$ cat config.mk
export PLATFORM = asap7
export DESIGN_NAME = hazard_unit
export DESIGN_NICKNAME = d
export VERILOG_FILES = /design/src/rtl/hazard_unit.sv
export SDC_FILE = /design/constraint.sdc
export NUM_CORES = 1
export LEC_CHECK = 0
export ABC_AREA = 1
export BUFFER_PORTS_ARGS = -buffer_cell BUFx4_ASAP7_75t_R
export CORE_MARGIN = 1
export CORE_UTILIZATION = 55
export CORNER = TC
export DETAILED_ROUTE_END_ITERATION = 10
export PLACE_DENSITY = 0.87
export REMOVE_ABC_BUFFERS = 1
export SYNTH_ARGS = -nofsm -noshare
export SYNTH_HDL_FRONTEND = slang
export SYNTH_SLANG_ARGS = --single-unit
$ cat constraint.sdc
# times in ps, capacitances in fF
create_clock -name clk -period 430 [get_ports clk]
set_clock_uncertainty 10 [all_clocks]
set_input_delay 86 -clock clk [delete_from_list [all_inputs] [get_ports clk]]
set_output_delay 86 -clock clk [all_outputs]
set_load 2 [all_outputs]
$ cat src/rtl/hazard_unit.sv
// Load-use stall, mispredict flush and operand bypass control.
// Optional perf counters enabled by defining HAZARD_PERF_CNT_EN.
module hazard_unit #(
  parameter int unsigned FLUSH_CYCLES = 1,
  parameter int unsigned STALL_CYCLES = 1
) (
  input  logic       clk,
  input  logic       rst,
  input  logic [4:0] decRs1,
  input  logic [4:0] decRs2,
  input  logic       decRs1Used,
  input  logic       decRs2Used,
  input  logic [4:0] exRd,
  input  logic       exRegWrite,
  input  logic       exIsLoad,
  input  logic [4:0] memRd,
  input  logic       memRegWrite,
  input  logic [4:0] wbRd,
  input  logic       wbRegWrite,
  input  logic       brResolved,
  input  logic       brMispredict,
  output logic       isDataHazard,
  output logic       isBranchPredictMiss,
  output logic [1:0] op1BypassCtrl,
  output logic [1:0] op2BypassCtrl
`ifdef HAZARD_PERF_CNT_EN
  ,
  output logic [31:0] perfStallCnt,
  output logic [31:0] perfMissCnt
`endif
);

  typedef enum logic [1:0] {
    IDLE,
    STALL,
    FLUSH
  } state_t;

  typedef enum logic [1:0] {
    BP_NONE = 2'd0,
    BP_EX   = 2'd1,
    BP_MEM  = 2'd2,
    BP_WB   = 2'd3
  } bypass_t;

  localparam logic [3:0] FLUSH_INIT = 4'(FLUSH_CYCLES - 1);
  localparam logic [3:0] STALL_INIT =
    (STALL_CYCLES > 1) ? 4'(STALL_CYCLES - 2) : 4'd0;
  localparam bit MULTI_STALL = (STALL_CYCLES > 1);

  state_t     state;
  state_t     state_n;
  logic [3:0] cnt;
  logic [3:0] cnt_n;
  logic       hazard;
  logic       mispredict;
  logic       load_use;
  logic       rs1_hit;
  logic       rs2_hit;
  logic [1:0] sel1;
  logic [1:0] sel2;

  assign mispredict = brResolved & brMispredict;

  assign rs1_hit = decRs1Used & (decRs1 == exRd);
  assign rs2_hit = decRs2Used & (decRs2 == exRd);
  assign load_use = exRegWrite & exIsLoad
                  & (exRd != 5'd0)
                  & (rs1_hit | rs2_hit);

  // Loads have no data in EX yet, so EX is never a bypass source for them.
  function automatic logic [1:0] bypass_sel(
    input logic       used,
    input logic [4:0] rs
  );
    logic [1:0] sel;
    sel = BP_NONE;
    if (!used || rs == 5'd0) begin
      sel = BP_NONE;
    end else if (exRegWrite && !exIsLoad && exRd == rs) begin
      sel = BP_EX;
    end else if (memRegWrite && memRd == rs) begin
      sel = BP_MEM;
    end else if (wbRegWrite && wbRd == rs) begin
      sel = BP_WB;
    end
    return sel;
  endfunction

  assign sel1 = bypass_sel(decRs1Used, decRs1);
  assign sel2 = bypass_sel(decRs2Used, decRs2);

  always_ff @(posedge clk or negedge rst) begin
    if (!rst) begin
      state <= IDLE;
      cnt   <= 4'd0;
    end else begin
      state <= state_n;
      cnt   <= cnt_n;
    end
  end

  always_comb begin
    state_n = state;
    cnt_n   = cnt;
    hazard  = 1'b0;
    unique case (state)
      IDLE: begin
        if (mispredict) begin
          state_n = FLUSH;
          cnt_n   = FLUSH_INIT;
        end else if (load_use) begin
          hazard = 1'b1;
          if (MULTI_STALL) begin
            state_n = STALL;
            cnt_n   = STALL_INIT;
          end
        end
      end
      STALL: begin
        hazard = 1'b1;
        if (mispredict) begin
          state_n = FLUSH;
          cnt_n   = FLUSH_INIT;
        end else if (cnt == 4'd0) begin
          state_n = IDLE;
        end else begin
          cnt_n = cnt - 4'd1;
        end
      end
      FLUSH: begin
        if (cnt == 4'd0) begin
          state_n = IDLE;
        end else begin
          cnt_n = cnt - 4'd1;
        end
      end
      default: begin
        state_n = IDLE;
        cnt_n   = 4'd0;
      end
    endcase
  end

  // Gate with rst so combinational outputs are quiet during reset.
  assign isDataHazard        = rst & hazard;
  assign isBranchPredictMiss = (state == FLUSH);
  assign op1BypassCtrl = (rst && state != FLUSH) ? sel1 : BP_NONE;
  assign op2BypassCtrl = (rst && state != FLUSH) ? sel2 : BP_NONE;

`ifdef HAZARD_PERF_CNT_EN
  logic miss_accept;

  assign miss_accept = mispredict & (state != FLUSH);

  always_ff @(posedge clk or negedge rst) begin
    if (!rst) begin
      perfStallCnt <= 32'd0;
      perfMissCnt  <= 32'd0;
    end else begin
      if (isDataHazard) perfStallCnt <= perfStallCnt + 32'd1;
      if (miss_accept)  perfMissCnt  <= perfMissCnt + 32'd1;
    end
  end
`endif

endmodule

Yosys cells after proc, flatten, opt, wreduce, memory -nomap -nowiden
Cells that the tools add are included.
Word-level totals
  logic and storage cells: 62
  register bits: 6
  output and inout bits: 6
  input bits: 35
Cells by class
  add/sub/neg operators: 1
  bitwise gates (word level): 8
  muxes and demuxes: 21
  eq/ne operators: 12
  reductions and logical operators: 18
Operators with widths (count)
  5-bit == test: 8
  2-bit 2-to-1 mux: 13
  4-bit 2-to-1 mux: 3
  4-bit case mux with 3 select lines: 1
  5-bit logical NOT: 2
  1-bit logical AND: 8
  1-bit AND: 7
  2-bit case mux with 3 select lines: 1
  5-bit nonzero test: 1
  4-bit logical NOT: 1
  2-bit != test (second input constant): 2
  4-bit by 1-bit subtractor with 4-bit output (second input constant): 1
  1-bit logical NOT: 3
  2-bit by 1-bit == test with 1-bit output (second input constant): 1
  2-bit == test (second input constant): 1
  2-bit logical NOT: 1
  1-bit logical OR: 2
  1-bit 2-to-1 mux: 2
  1-bit case mux with 2 select lines: 1
  1-bit bitwise OR: 1

Depth between registers and ports, before layout
Gate-level depths: netlist of run 1.
  depth after elaboration: 8
  gate-level depth with buffers: 6
  mapped depth without buffers: 6

Least setup slack after synthesis of run 1
OpenSTA, ideal clock, no wires.
  kind: input-to-output
  start point: input exRd[4]
  end point: output op2BypassCtrl[1]
  setup slack: 143.9 ps
  stages on the path: 5
  required time: 334.0 ps
  path buffers: 0
  arrival time: 190.1 ps
  path through: XNOR2x1 NAND3x1 OR3x2 NAND2x2 NOR2x2
On the way
  word-level cells in the longest chain between the ends: 5
RTL lines
  start, declared: RTL line 13  | input logic [4:0] exRd,
  5-bit == test: RTL line 80  | end else if (exRegWrite && !exIsLoad && exRd == rs) begin
  1-bit logical AND: RTL line 80
  2-bit 2-to-1 mux: RTL line 80
  2-bit 2-to-1 mux: RTL line 78  | if (!used || rs == 5'd0) begin
  2-bit 2-to-1 mux: RTL line 149  | assign op2BypassCtrl = (rst && state != FLUSH) ? sel2 : BP_NONE;
  end, declared: RTL line 25  | output logic [1:0] op2BypassCtrl
Every way passes these cells.

Final worst setup path of run 1
  start point: register state[0]
  end point: output op1BypassCtrl[0]
On the way
  word-level cells in the longest chain between the ends: 3
RTL lines
  start, declared: RTL line 51  | state_t state;
  start signal, assigned: RTL line 98  | state <= state_n;
  2-bit != test: RTL line 148  | assign op1BypassCtrl = (rst && state != FLUSH) ? sel1 : BP_NONE;
  1-bit logical AND: RTL line 148
  2-bit 2-to-1 mux: RTL line 148
  end, declared: RTL line 24  | output logic [1:0] op1BypassCtrl,
Every way passes these cells.

==> results_dict.tcl, run 1 <==
set metrics [dict create \
    overflow 0 \
    worst_pin_slew_ps 61.7 \
    yosysWarnings 1 \
    rows 18 \
    power.density_nw_per_um2 2960 \
    synthFlopType "DFFASRHQNx1" \
    initial_core_util_pct 59.2 \
    routabilityCongestion 0.479 \
    cts_tree "done" \
    die_x_um 7.18 \
    synth_top_cell_area_share_pct 15.4 \
    vias 1128 \
    layout.cells.non_filler 198 \
    fin_setup_tns_ps 0 \
    drive_above_1_share_pct 52.5 \
    m3_usage_pct 14.2 \
    clock-sinks 6 \
    htree_num_levels 1 \
    critPathTopFamily "flip-flops" \
    fill_cells 135 \
    dieArea_um2 51.5 \
    post-route-period-util_pct 82.6 \
    crit_buf_inv 3 \
    max_freq_mhz 2820 \
    cts_hold_buf 0 \
    crit_path_max_fanout 4 \
    grtUsageTotal_pct 7.49 \
    cts-buffers-inserted 3 \
    boundaryPins 41 \
    layout.nets 199 \
    placedCellCount 195 \
    drc 0 \
    grt_max_degree 9 \
    peakVddDrop_mv 1.72 \
    synth_area_um2 14.8 \
    crit_path_frequent_cell "OA21x2" \
    gr-usage-m2_pct 15.5 \
    synthDistinctLibCells 30 \
    via_per_inst 5.70 \
    io_buffers 40 \
    critPathKind "reg2out" \
    finalSetupViolations 0 \
    grt_util_m4_pct 3.69 \
    period_needed_ps 355 \
    postCtsSetupRepairBufs 0 \
    syn_area_per_cell_um2 0.129 \
    ant_nets 0 \
    area_delta_synth_final_pct 37.7 \
    total_power_mw 0.0602 \
    dp_hpwl_um 268 \
    seq_area_frac_synth_pct 15.4 \
    p_leak_nw 16.6 \
    relSlewSlack_pct 80.7 \
    ys_ff_latch 6 \
    yosys.area.top_type "DFFASRHQNx1" \
    slowest_delay_ps 78 \
    dr.pass1.iters 3 \
    wire_per_inst_um 1.44 \
    gr-max-usage-layer "M2" \
    grt_pass1_wl_um 483 \
    cts.clk_slew.worst_paths_ps 14 \
    cts-root-buf "BUFx2" \
    core_area_um2 24.9 \
    maxCapViolCount 0 \
    clock_latency_ps 37 \
    synthArstFlopShare_pct 100 \
    crit_arrival_ps 259 \
    hold_class "in2async" \
    n_antenna_cell 0 \
    post_cts_resized 0 \
    cts_buffer_depth 2 \
    path_cells "INVx4 -> OA21x2 -> AND2x2 -> OA21x2 -> INVx1 -> AOI21x1 -> BUFx4" \
    status "completed" \
    fin_util_pct 81.5 \
    drt_iter0_markers 8 \
    finalWirelength_um 285 \
    maxSlewViolCount 0 \
    slowest_stage "DFFASRHQNx1" \
    crit_path_end_kind "output port" \
    grt_pass1_vias 1178 \
    required_ps 334 \
    critPathLaunchType "register" \
    hold_viol 0 \
    ys_top_cells_by_area "DFFASRHQNx1, XNOR2x2, XNOR2x1" \
    die_y_um 7.18 \
    grt_setup_unrepaired "no" \
    syn-instance-count 114 \
]
==> synthesized netlist by cell type, drive strengths merged (3+ instances only) <==
library cell and n:
OR3 5, AOI21 5, NAND2 15, OA21 3, NOR2 9, AND3 6, OR2 3, DFFASRHQN 6
AND2 4, XOR2 8, XNOR2 23, INV 11
==> flip-flops by register name, indices dropped and copies added, names as in the netlist <==
name	flops
cnt	4
state	2
==> power by group <==
group          total (mW)  switching, mW  internal [mW]
Combinational      0.0369         0.0155         0.0214
Clock              0.0135        0.00643        0.00708
Sequential        0.00975       0.000325        0.00943
Total              0.0602         0.0223         0.0379
==> cells in the final DEF (no fill, tap or decap), types with 3 or more instances in the layout <==
master,instances
AND2x2,4
XNOR2x1,10
NAND2x1,13
OA21x2,3
XOR2x2,8
INVx1,9
XNOR2x2,13
NOR2x1,6
DFFASRHQNx1,6
NOR2x2,3
BUFx4,40
BUFx2,3
TIEHIx1,6
OR3x1,3
AOI21x1,5
AND3x1,6
==> layer usage <==
layer | wire, um | vias up
M6 | 0 | 0
M2 | 103 | 577
M7 | 0 | -
M1 | - | 451
M3 | 123 | 77
M4 | 36 | 23
M5 | 21 | 0
==> path summary, 6_finish.rpt <==
path	start	endpoint	slack, ps	cells after the start
max in group asynchronous	rst	cnt[3]	358	1
setup / recovery	state[0]	op1BypassCtrl[0]	75	7
hold reg to reg	cnt[2]	cnt[2]	49	1
setup reg to reg	state[1]	cnt[2]	213	5
min in group clk	cnt[2]	cnt[2]	49	1
hold / removal	rst	cnt[1]	36	1
==> through the flow <==
| stage | cell area, um^2 | worst slack [ps] | hold WS [ps] |
|---|---|---|---|
| finish | 20.3 | 75.0 | 35.5 |
| global route | 20.3 | 68.1 | 33.9 |
| CTS | 20.3 | 74.6 | 35.3 |
| detailed placement | 20.1 | 84.3 | 49.0 |
| global placement | 20.1 | 86.3 | 48.7 |
| floorplan | 15.0 | 144 | 46.8 |
==> cell families (layout without fill, tap and decap cells) <==
kind of cell           count (synthesis)  in the layout  synth area share, %
AO/OA/AOI/OAI                         16             16                 12.3
XOR/XNOR                              31             31                 34.7
buffers and inverters                 11             54                 3.66
flip-flops                             6              6                 15.4
other                                  1              6                0.296
AND/OR/NAND/NOR                       49             49                 33.7
==> cell type report <==
type,count,area [um^2],share of cell area (%)
sequential,6,2.27,11.2
inverter,11,0.539,2.65
timing repair buffer,40,4.08,20.1
tie,6,0.262,1.29
tap,36,1.05,5.16
multi-input combinational,96,11.9,58.5
clock buffer,3,0.219,1.08
No activity file was read; power rests on OpenSTA's default activity.
==> inputs of run 2 (changes only) <==
- CORE_UTILIZATION: 55 -> 46
- PLACE_DENSITY: 0.87 -> 0.78
- clock period: 430 -> 320 ps (I/O delays scaled with it)
==> results_dict.tcl, run 2 (synthesis results as in run 1) <==
set metrics [dict create \
    status "completed" \
    critPathKind "reg2out" \
    final_common_cell "BUFx4" \
    period_needed_ps 310 \
    cts.clk_slew.worst_paths_ps 13 \
    fin_setup_tns_ps 0 \
    seq_area_um2 2.27 \
    htree_num_levels 1 \
    routabilityCongestion 0.477 \
    grtUsageTotal_pct 6.91 \
    initial_core_util_pct 48.7 \
    max_freq_mhz 3230 \
    worst_pin_slew_ps 55.2 \
    cts-buffers-inserted 3 \
    peakVddDrop_mv 2.19 \
    post-route-period-util_pct 96.8 \
    required_ps 246 \
    drt_iter0_markers 6 \
    dr.pass1.iters 2 \
    placed_cell_area_um2 20.3 \
    layout.nets 202 \
    hold_viol 0 \
    rows 20 \
    relSlewSlack_pct 82.7 \
    largest_reg_flops 4 \
    dieArea_um2 58.7 \
    crit_arrival_ps 236 \
    die_y_um 7.66 \
    clock-sinks 6 \
    multi_input_area_um2 11.9 \
    overflow 0 \
    boundaryPins 41 \
    grt_max_degree 9 \
    die_x_um 7.66 \
    critPathLaunchType "register" \
    cts_hold_buf 0 \
    layout.cells.non_filler 205 \
    drc 0 \
    final_cell_area_um2 20.8 \
    wire_per_inst_um 1.49 \
    p_leak_nw 17.3 \
    clock_latency_ps 36 \
    mostFrequentLayoutCells "BUFx4, NAND2x1, XNOR2x2" \
    maxSlewViolCount 0 \
    vias 1133 \
    io_buffers 40 \
    ant_nets 0 \
    grt_setup_unrepaired "no" \
    placedCellCount 200 \
    crit_path_end_kind "output port" \
    top_regs "cnt x4, state x2" \
    crit_path_max_fanout 3 \
    cts-root-buf "BUFx2" \
    core_area_um2 30.3 \
    cts_buffer_depth 2 \
    maxCapViolCount 0 \
    finalWirelength_um 305 \
    n_antenna_cell 0 \
    grt_pass1_wl_um 522 \
    hold_class "in2async" \
    drive_above_1_share_pct 54.5 \
    dp_hpwl_um 286 \
    cts_tree "done" \
    fin_hold_ws_ps 15.6 \
    top_register "cnt" \
    via_per_inst 5.53 \
    finalSetupViolations 0 \
    area_delta_synth_final_pct 40.8 \
    grt_pass1_vias 1184 \
    power.density_nw_per_um2 3870 \
    fill_cells 189 \
]
[run 2: changes by cell type in the layout (fill, tap and decap cells not counted)]
cell / before / now
BUFx3: 0 / 3
INVx1: 9 / 7
BUFx4f: 0 / 3
BUFx4: 40 / 37
INVx2: 1 / 3
[run 2: where the power goes]
group          internal [mW]  total (mW)  switching [mW]
sequential            0.0127      0.0129        0.000172
combinational         0.0288      0.0502          0.0214
clock                0.00949      0.0173         0.00779
total                 0.0510      0.0804          0.0294
[run 2: worst paths after layout]
check                      startpoint          endpoint  slack (ps)  cells past startpoint
setup / recovery             state[0]  op2BypassCtrl[0]          10                      6
hold / removal                    rst            cnt[1]          16                      1
setup reg to reg               cnt[0]            cnt[0]         100                      6
hold reg to reg                cnt[2]            cnt[2]          50                      1
max in group asynchronous         rst          state[1]         270                      1
min in group clk               cnt[2]            cnt[2]          50                      1
[run 2: repair_timing]
| item | CTS | global route |
|---|---|---|
| setup endpoints to repair | 4 | 3 |
| hold endpoints to repair | 0 | 0 |
| gates resized for setup | 0 | 5 |
| setup buffers | 2 | 0 |
| pin swaps | 0 | 4 |
[run 2: layer usage]
metal,part of all wire (%),vias to the layer above,wire length [um],GRT usage [%]
M2,35,579,107,14.7
M1,-,457,-,-
M4,11,24,34,2.90
M3,46,73,141,13.4
M6,0,0,0,0
M5,7.2,0,22,2.96
M7,0,-,0,0
[run 2: worst max-delay path, cell delays in order, from the launching register on]
cell	delay, ps
DFFASRHQNx1	72
INVx4	11
OA21x2	25
OA211x2	44
INVx2	11
AOI21x1	9
BUFx4	28
[run 2: stage by stage]
stage | power, mW | setup slack, ps | utilization (%)
5_1_grt | 0.0842 | 1.05 | 68.5
6_report | 0.0804 | 10.1 | 68.5
3_3_place_gp | 0.0629 | 21.3 | 67.0
3_5_place_dp | 0.0635 | 19.9 | 67.0
4_1_cts | 0.0808 | 4.52 | 68.3
2_1_floorplan | 0.0434 | 60.5 | -
[run 2: final cells by class]
| cell class | instances | area share, % |
|---|---|---|
| Clock buffer | 3 | 1.05 |
| Inverter | 11 | 2.74 |
| Multi-Input combinational cell | 96 | 57.3 |
| Sequential cell | 6 | 10.9 |
| Tap cell | 40 | 5.61 |
| Tie cell | 6 | 1.26 |
| Timing Repair Buffer | 43 | 21.1 |
==> inputs of run 3 (changes only) <==
- CORE_UTILIZATION: 46 -> 55
- PLACE_DENSITY: 0.78 -> 0.87
- RECOVER_POWER: default -> 100
- clock period: 320 -> 369 ps (I/O delays scaled with it)
==> results_dict.tcl, run 3 (synthesis results as in run 1) <==
set metrics [dict create \
    status "completed" \
    top_regs "cnt x4, state x2" \
    hold_class "in2async" \
    final_common_cell "BUFx4" \
    routabilityCongestion 0.479 \
    highest_layer "M5" \
    crit_path_max_fanout 4 \
    postCtsSetupRepairBufs 0 \
    ant_nets 0 \
    io_buffers 40 \
    grt_pass1_wl_um 501 \
    area_delta_synth_final_pct 36.5 \
    placedCellCount 195 \
    cts_tree "done" \
    dp_hpwl_um 275 \
    maxCapViolCount 0 \
    worst_pin_slew_ps 55.8 \
    die_y_um 7.18 \
    layout.cells.non_filler 198 \
    fill_cells 146 \
    n_antenna_cell 0 \
    fin_util_pct 80.8 \
    cts-buffers-inserted 3 \
    relSlewSlack_pct 82.6 \
    drt_iter0_markers 9 \
    period_needed_ps 335 \
    core_area_um2 24.9 \
    layout.nets 199 \
    required_ps 285 \
    cts-root-buf "BUFx2" \
    largest_reg_flops 4 \
    power.density_nw_per_um2 3420 \
    boundaryPins 41 \
    grt_max_degree 9 \
    maxSlewViolCount 0 \
    cts_hold_buf 0 \
    seq_area_um2 2.27 \
    drive_above_1_share_pct 50.0 \
    grt_pass1_vias 1197 \
    die_x_um 7.18 \
    multi_input_area_um2 11.7 \
    grtUsageTotal_pct 7.77 \
    crit_path_end_kind "output port" \
    initial_core_util_pct 59.2 \
    dieArea_um2 51.5 \
    crit_arrival_ps 251 \
    dr_wl_m3_um 128 \
    post_cts_resized 0 \
    top_register "cnt" \
    dr.pass1.iters 2 \
    clock-sinks 6 \
    mostFrequentLayoutCells "BUFx4, NAND2x1, XNOR2x2" \
    peakVddDrop_mv 1.70 \
    hold_viol 0 \
    finalWirelength_um 289 \
    fin_setup_tns_ps 0 \
    finalSetupViolations 0 \
    cts.clk_slew.worst_paths_ps 13 \
    fin_hold_ws_ps 25.5 \
    p_leak_nw 16.3 \
    critPathKind "reg2out" \
    drc 0 \
    grt_setup_unrepaired "no" \
    r2r_start "state[0]" \
    ff2ff_path_depth 6 \
    regToRegSetupSlack_ps 150 \
    overflow 0 \
    wire_per_inst_um 1.46 \
    post-route-period-util_pct 90.7 \
    r2r-end "cnt[2]" \
    critPathLaunchType "register" \
    dr_wl_m4_um 31 \
    rows 18 \
    wl_m2_um 110 \
    vias 1088 \
    total_power_mw 0.0688 \
    htree_num_levels 1 \
    via_per_inst 5.49 \
    cts_buffer_depth 2 \
    clock_latency_ps 36 \
    max_freq_mhz 2990 \
]
-- run 3: changes by cell type in the layout (fill, tap and decap cells not counted), sizes merged --
| cell | previous run | this run |
|---|---|---|
| BUF | 46 | 43 |
-- run 3: power breakdown --
group | switching (mW) | internal (mW) | leakage [nW]
sequential | 0.000325 | 0.0110 | 0.857
clock | 0.00671 | 0.00823 | 0.205
combinational | 0.0178 | 0.0246 | 15.3
-- run 3: through the flow --
step / instance area, um^2 / setup slack (ps)
CTS: 20.3 / 28.0
global placement: 20.1 / 49.7
global route: 20.1 / 26.9
floorplan: 15.0 / 99.7
finish: 20.1 / 34.2
detailed placement: 20.1 / 48.2
-- run 3: final cells by class --
class | count | share of cell area (%)
Clock buffer | 3 | 1.09
Inverter | 11 | 2.61
Multi-Input combinational cell | 96 | 58.2
Sequential cell | 6 | 11.3
Tap cell | 36 | 5.21
Tie cell | 6 | 1.30
Timing Repair Buffer | 40 | 20.3
-- run 3: per-layer routing --
layer  GRT usage (%)  up-vias
M2              16.9      549
M1                 -      451
M5              3.27        0
M6                 0        0
M4              3.52       19
M3              14.6       69
M7                 0        -
-- run 3: how the worst max path moves through the flow --
stage / from / to / slack (ps) / cells past startpoint
final: state[0] / op2BypassCtrl[1] / 34 / 6
after global routing: state[0] / op2BypassCtrl[1] / 27 / 6
after CTS: state[0] / op1BypassCtrl[0] / 28 / 7
after detailed placement: exRd[4] / op1BypassCtrl[1] / 48 / 7
after global placement: exRd[4] / op1BypassCtrl[1] / 50 / 7
after floorplan: state[0] / op1BypassCtrl[0] / 100 / 6
-- run 3: worst max-delay path, stage by stage (launching register included) --
cell	delay, ps
DFFASRHQNx1	75
INVx4	14
OA21x2	27
OA211x2	38
NAND2x1	19
NOR2x2	13
BUFx4	27
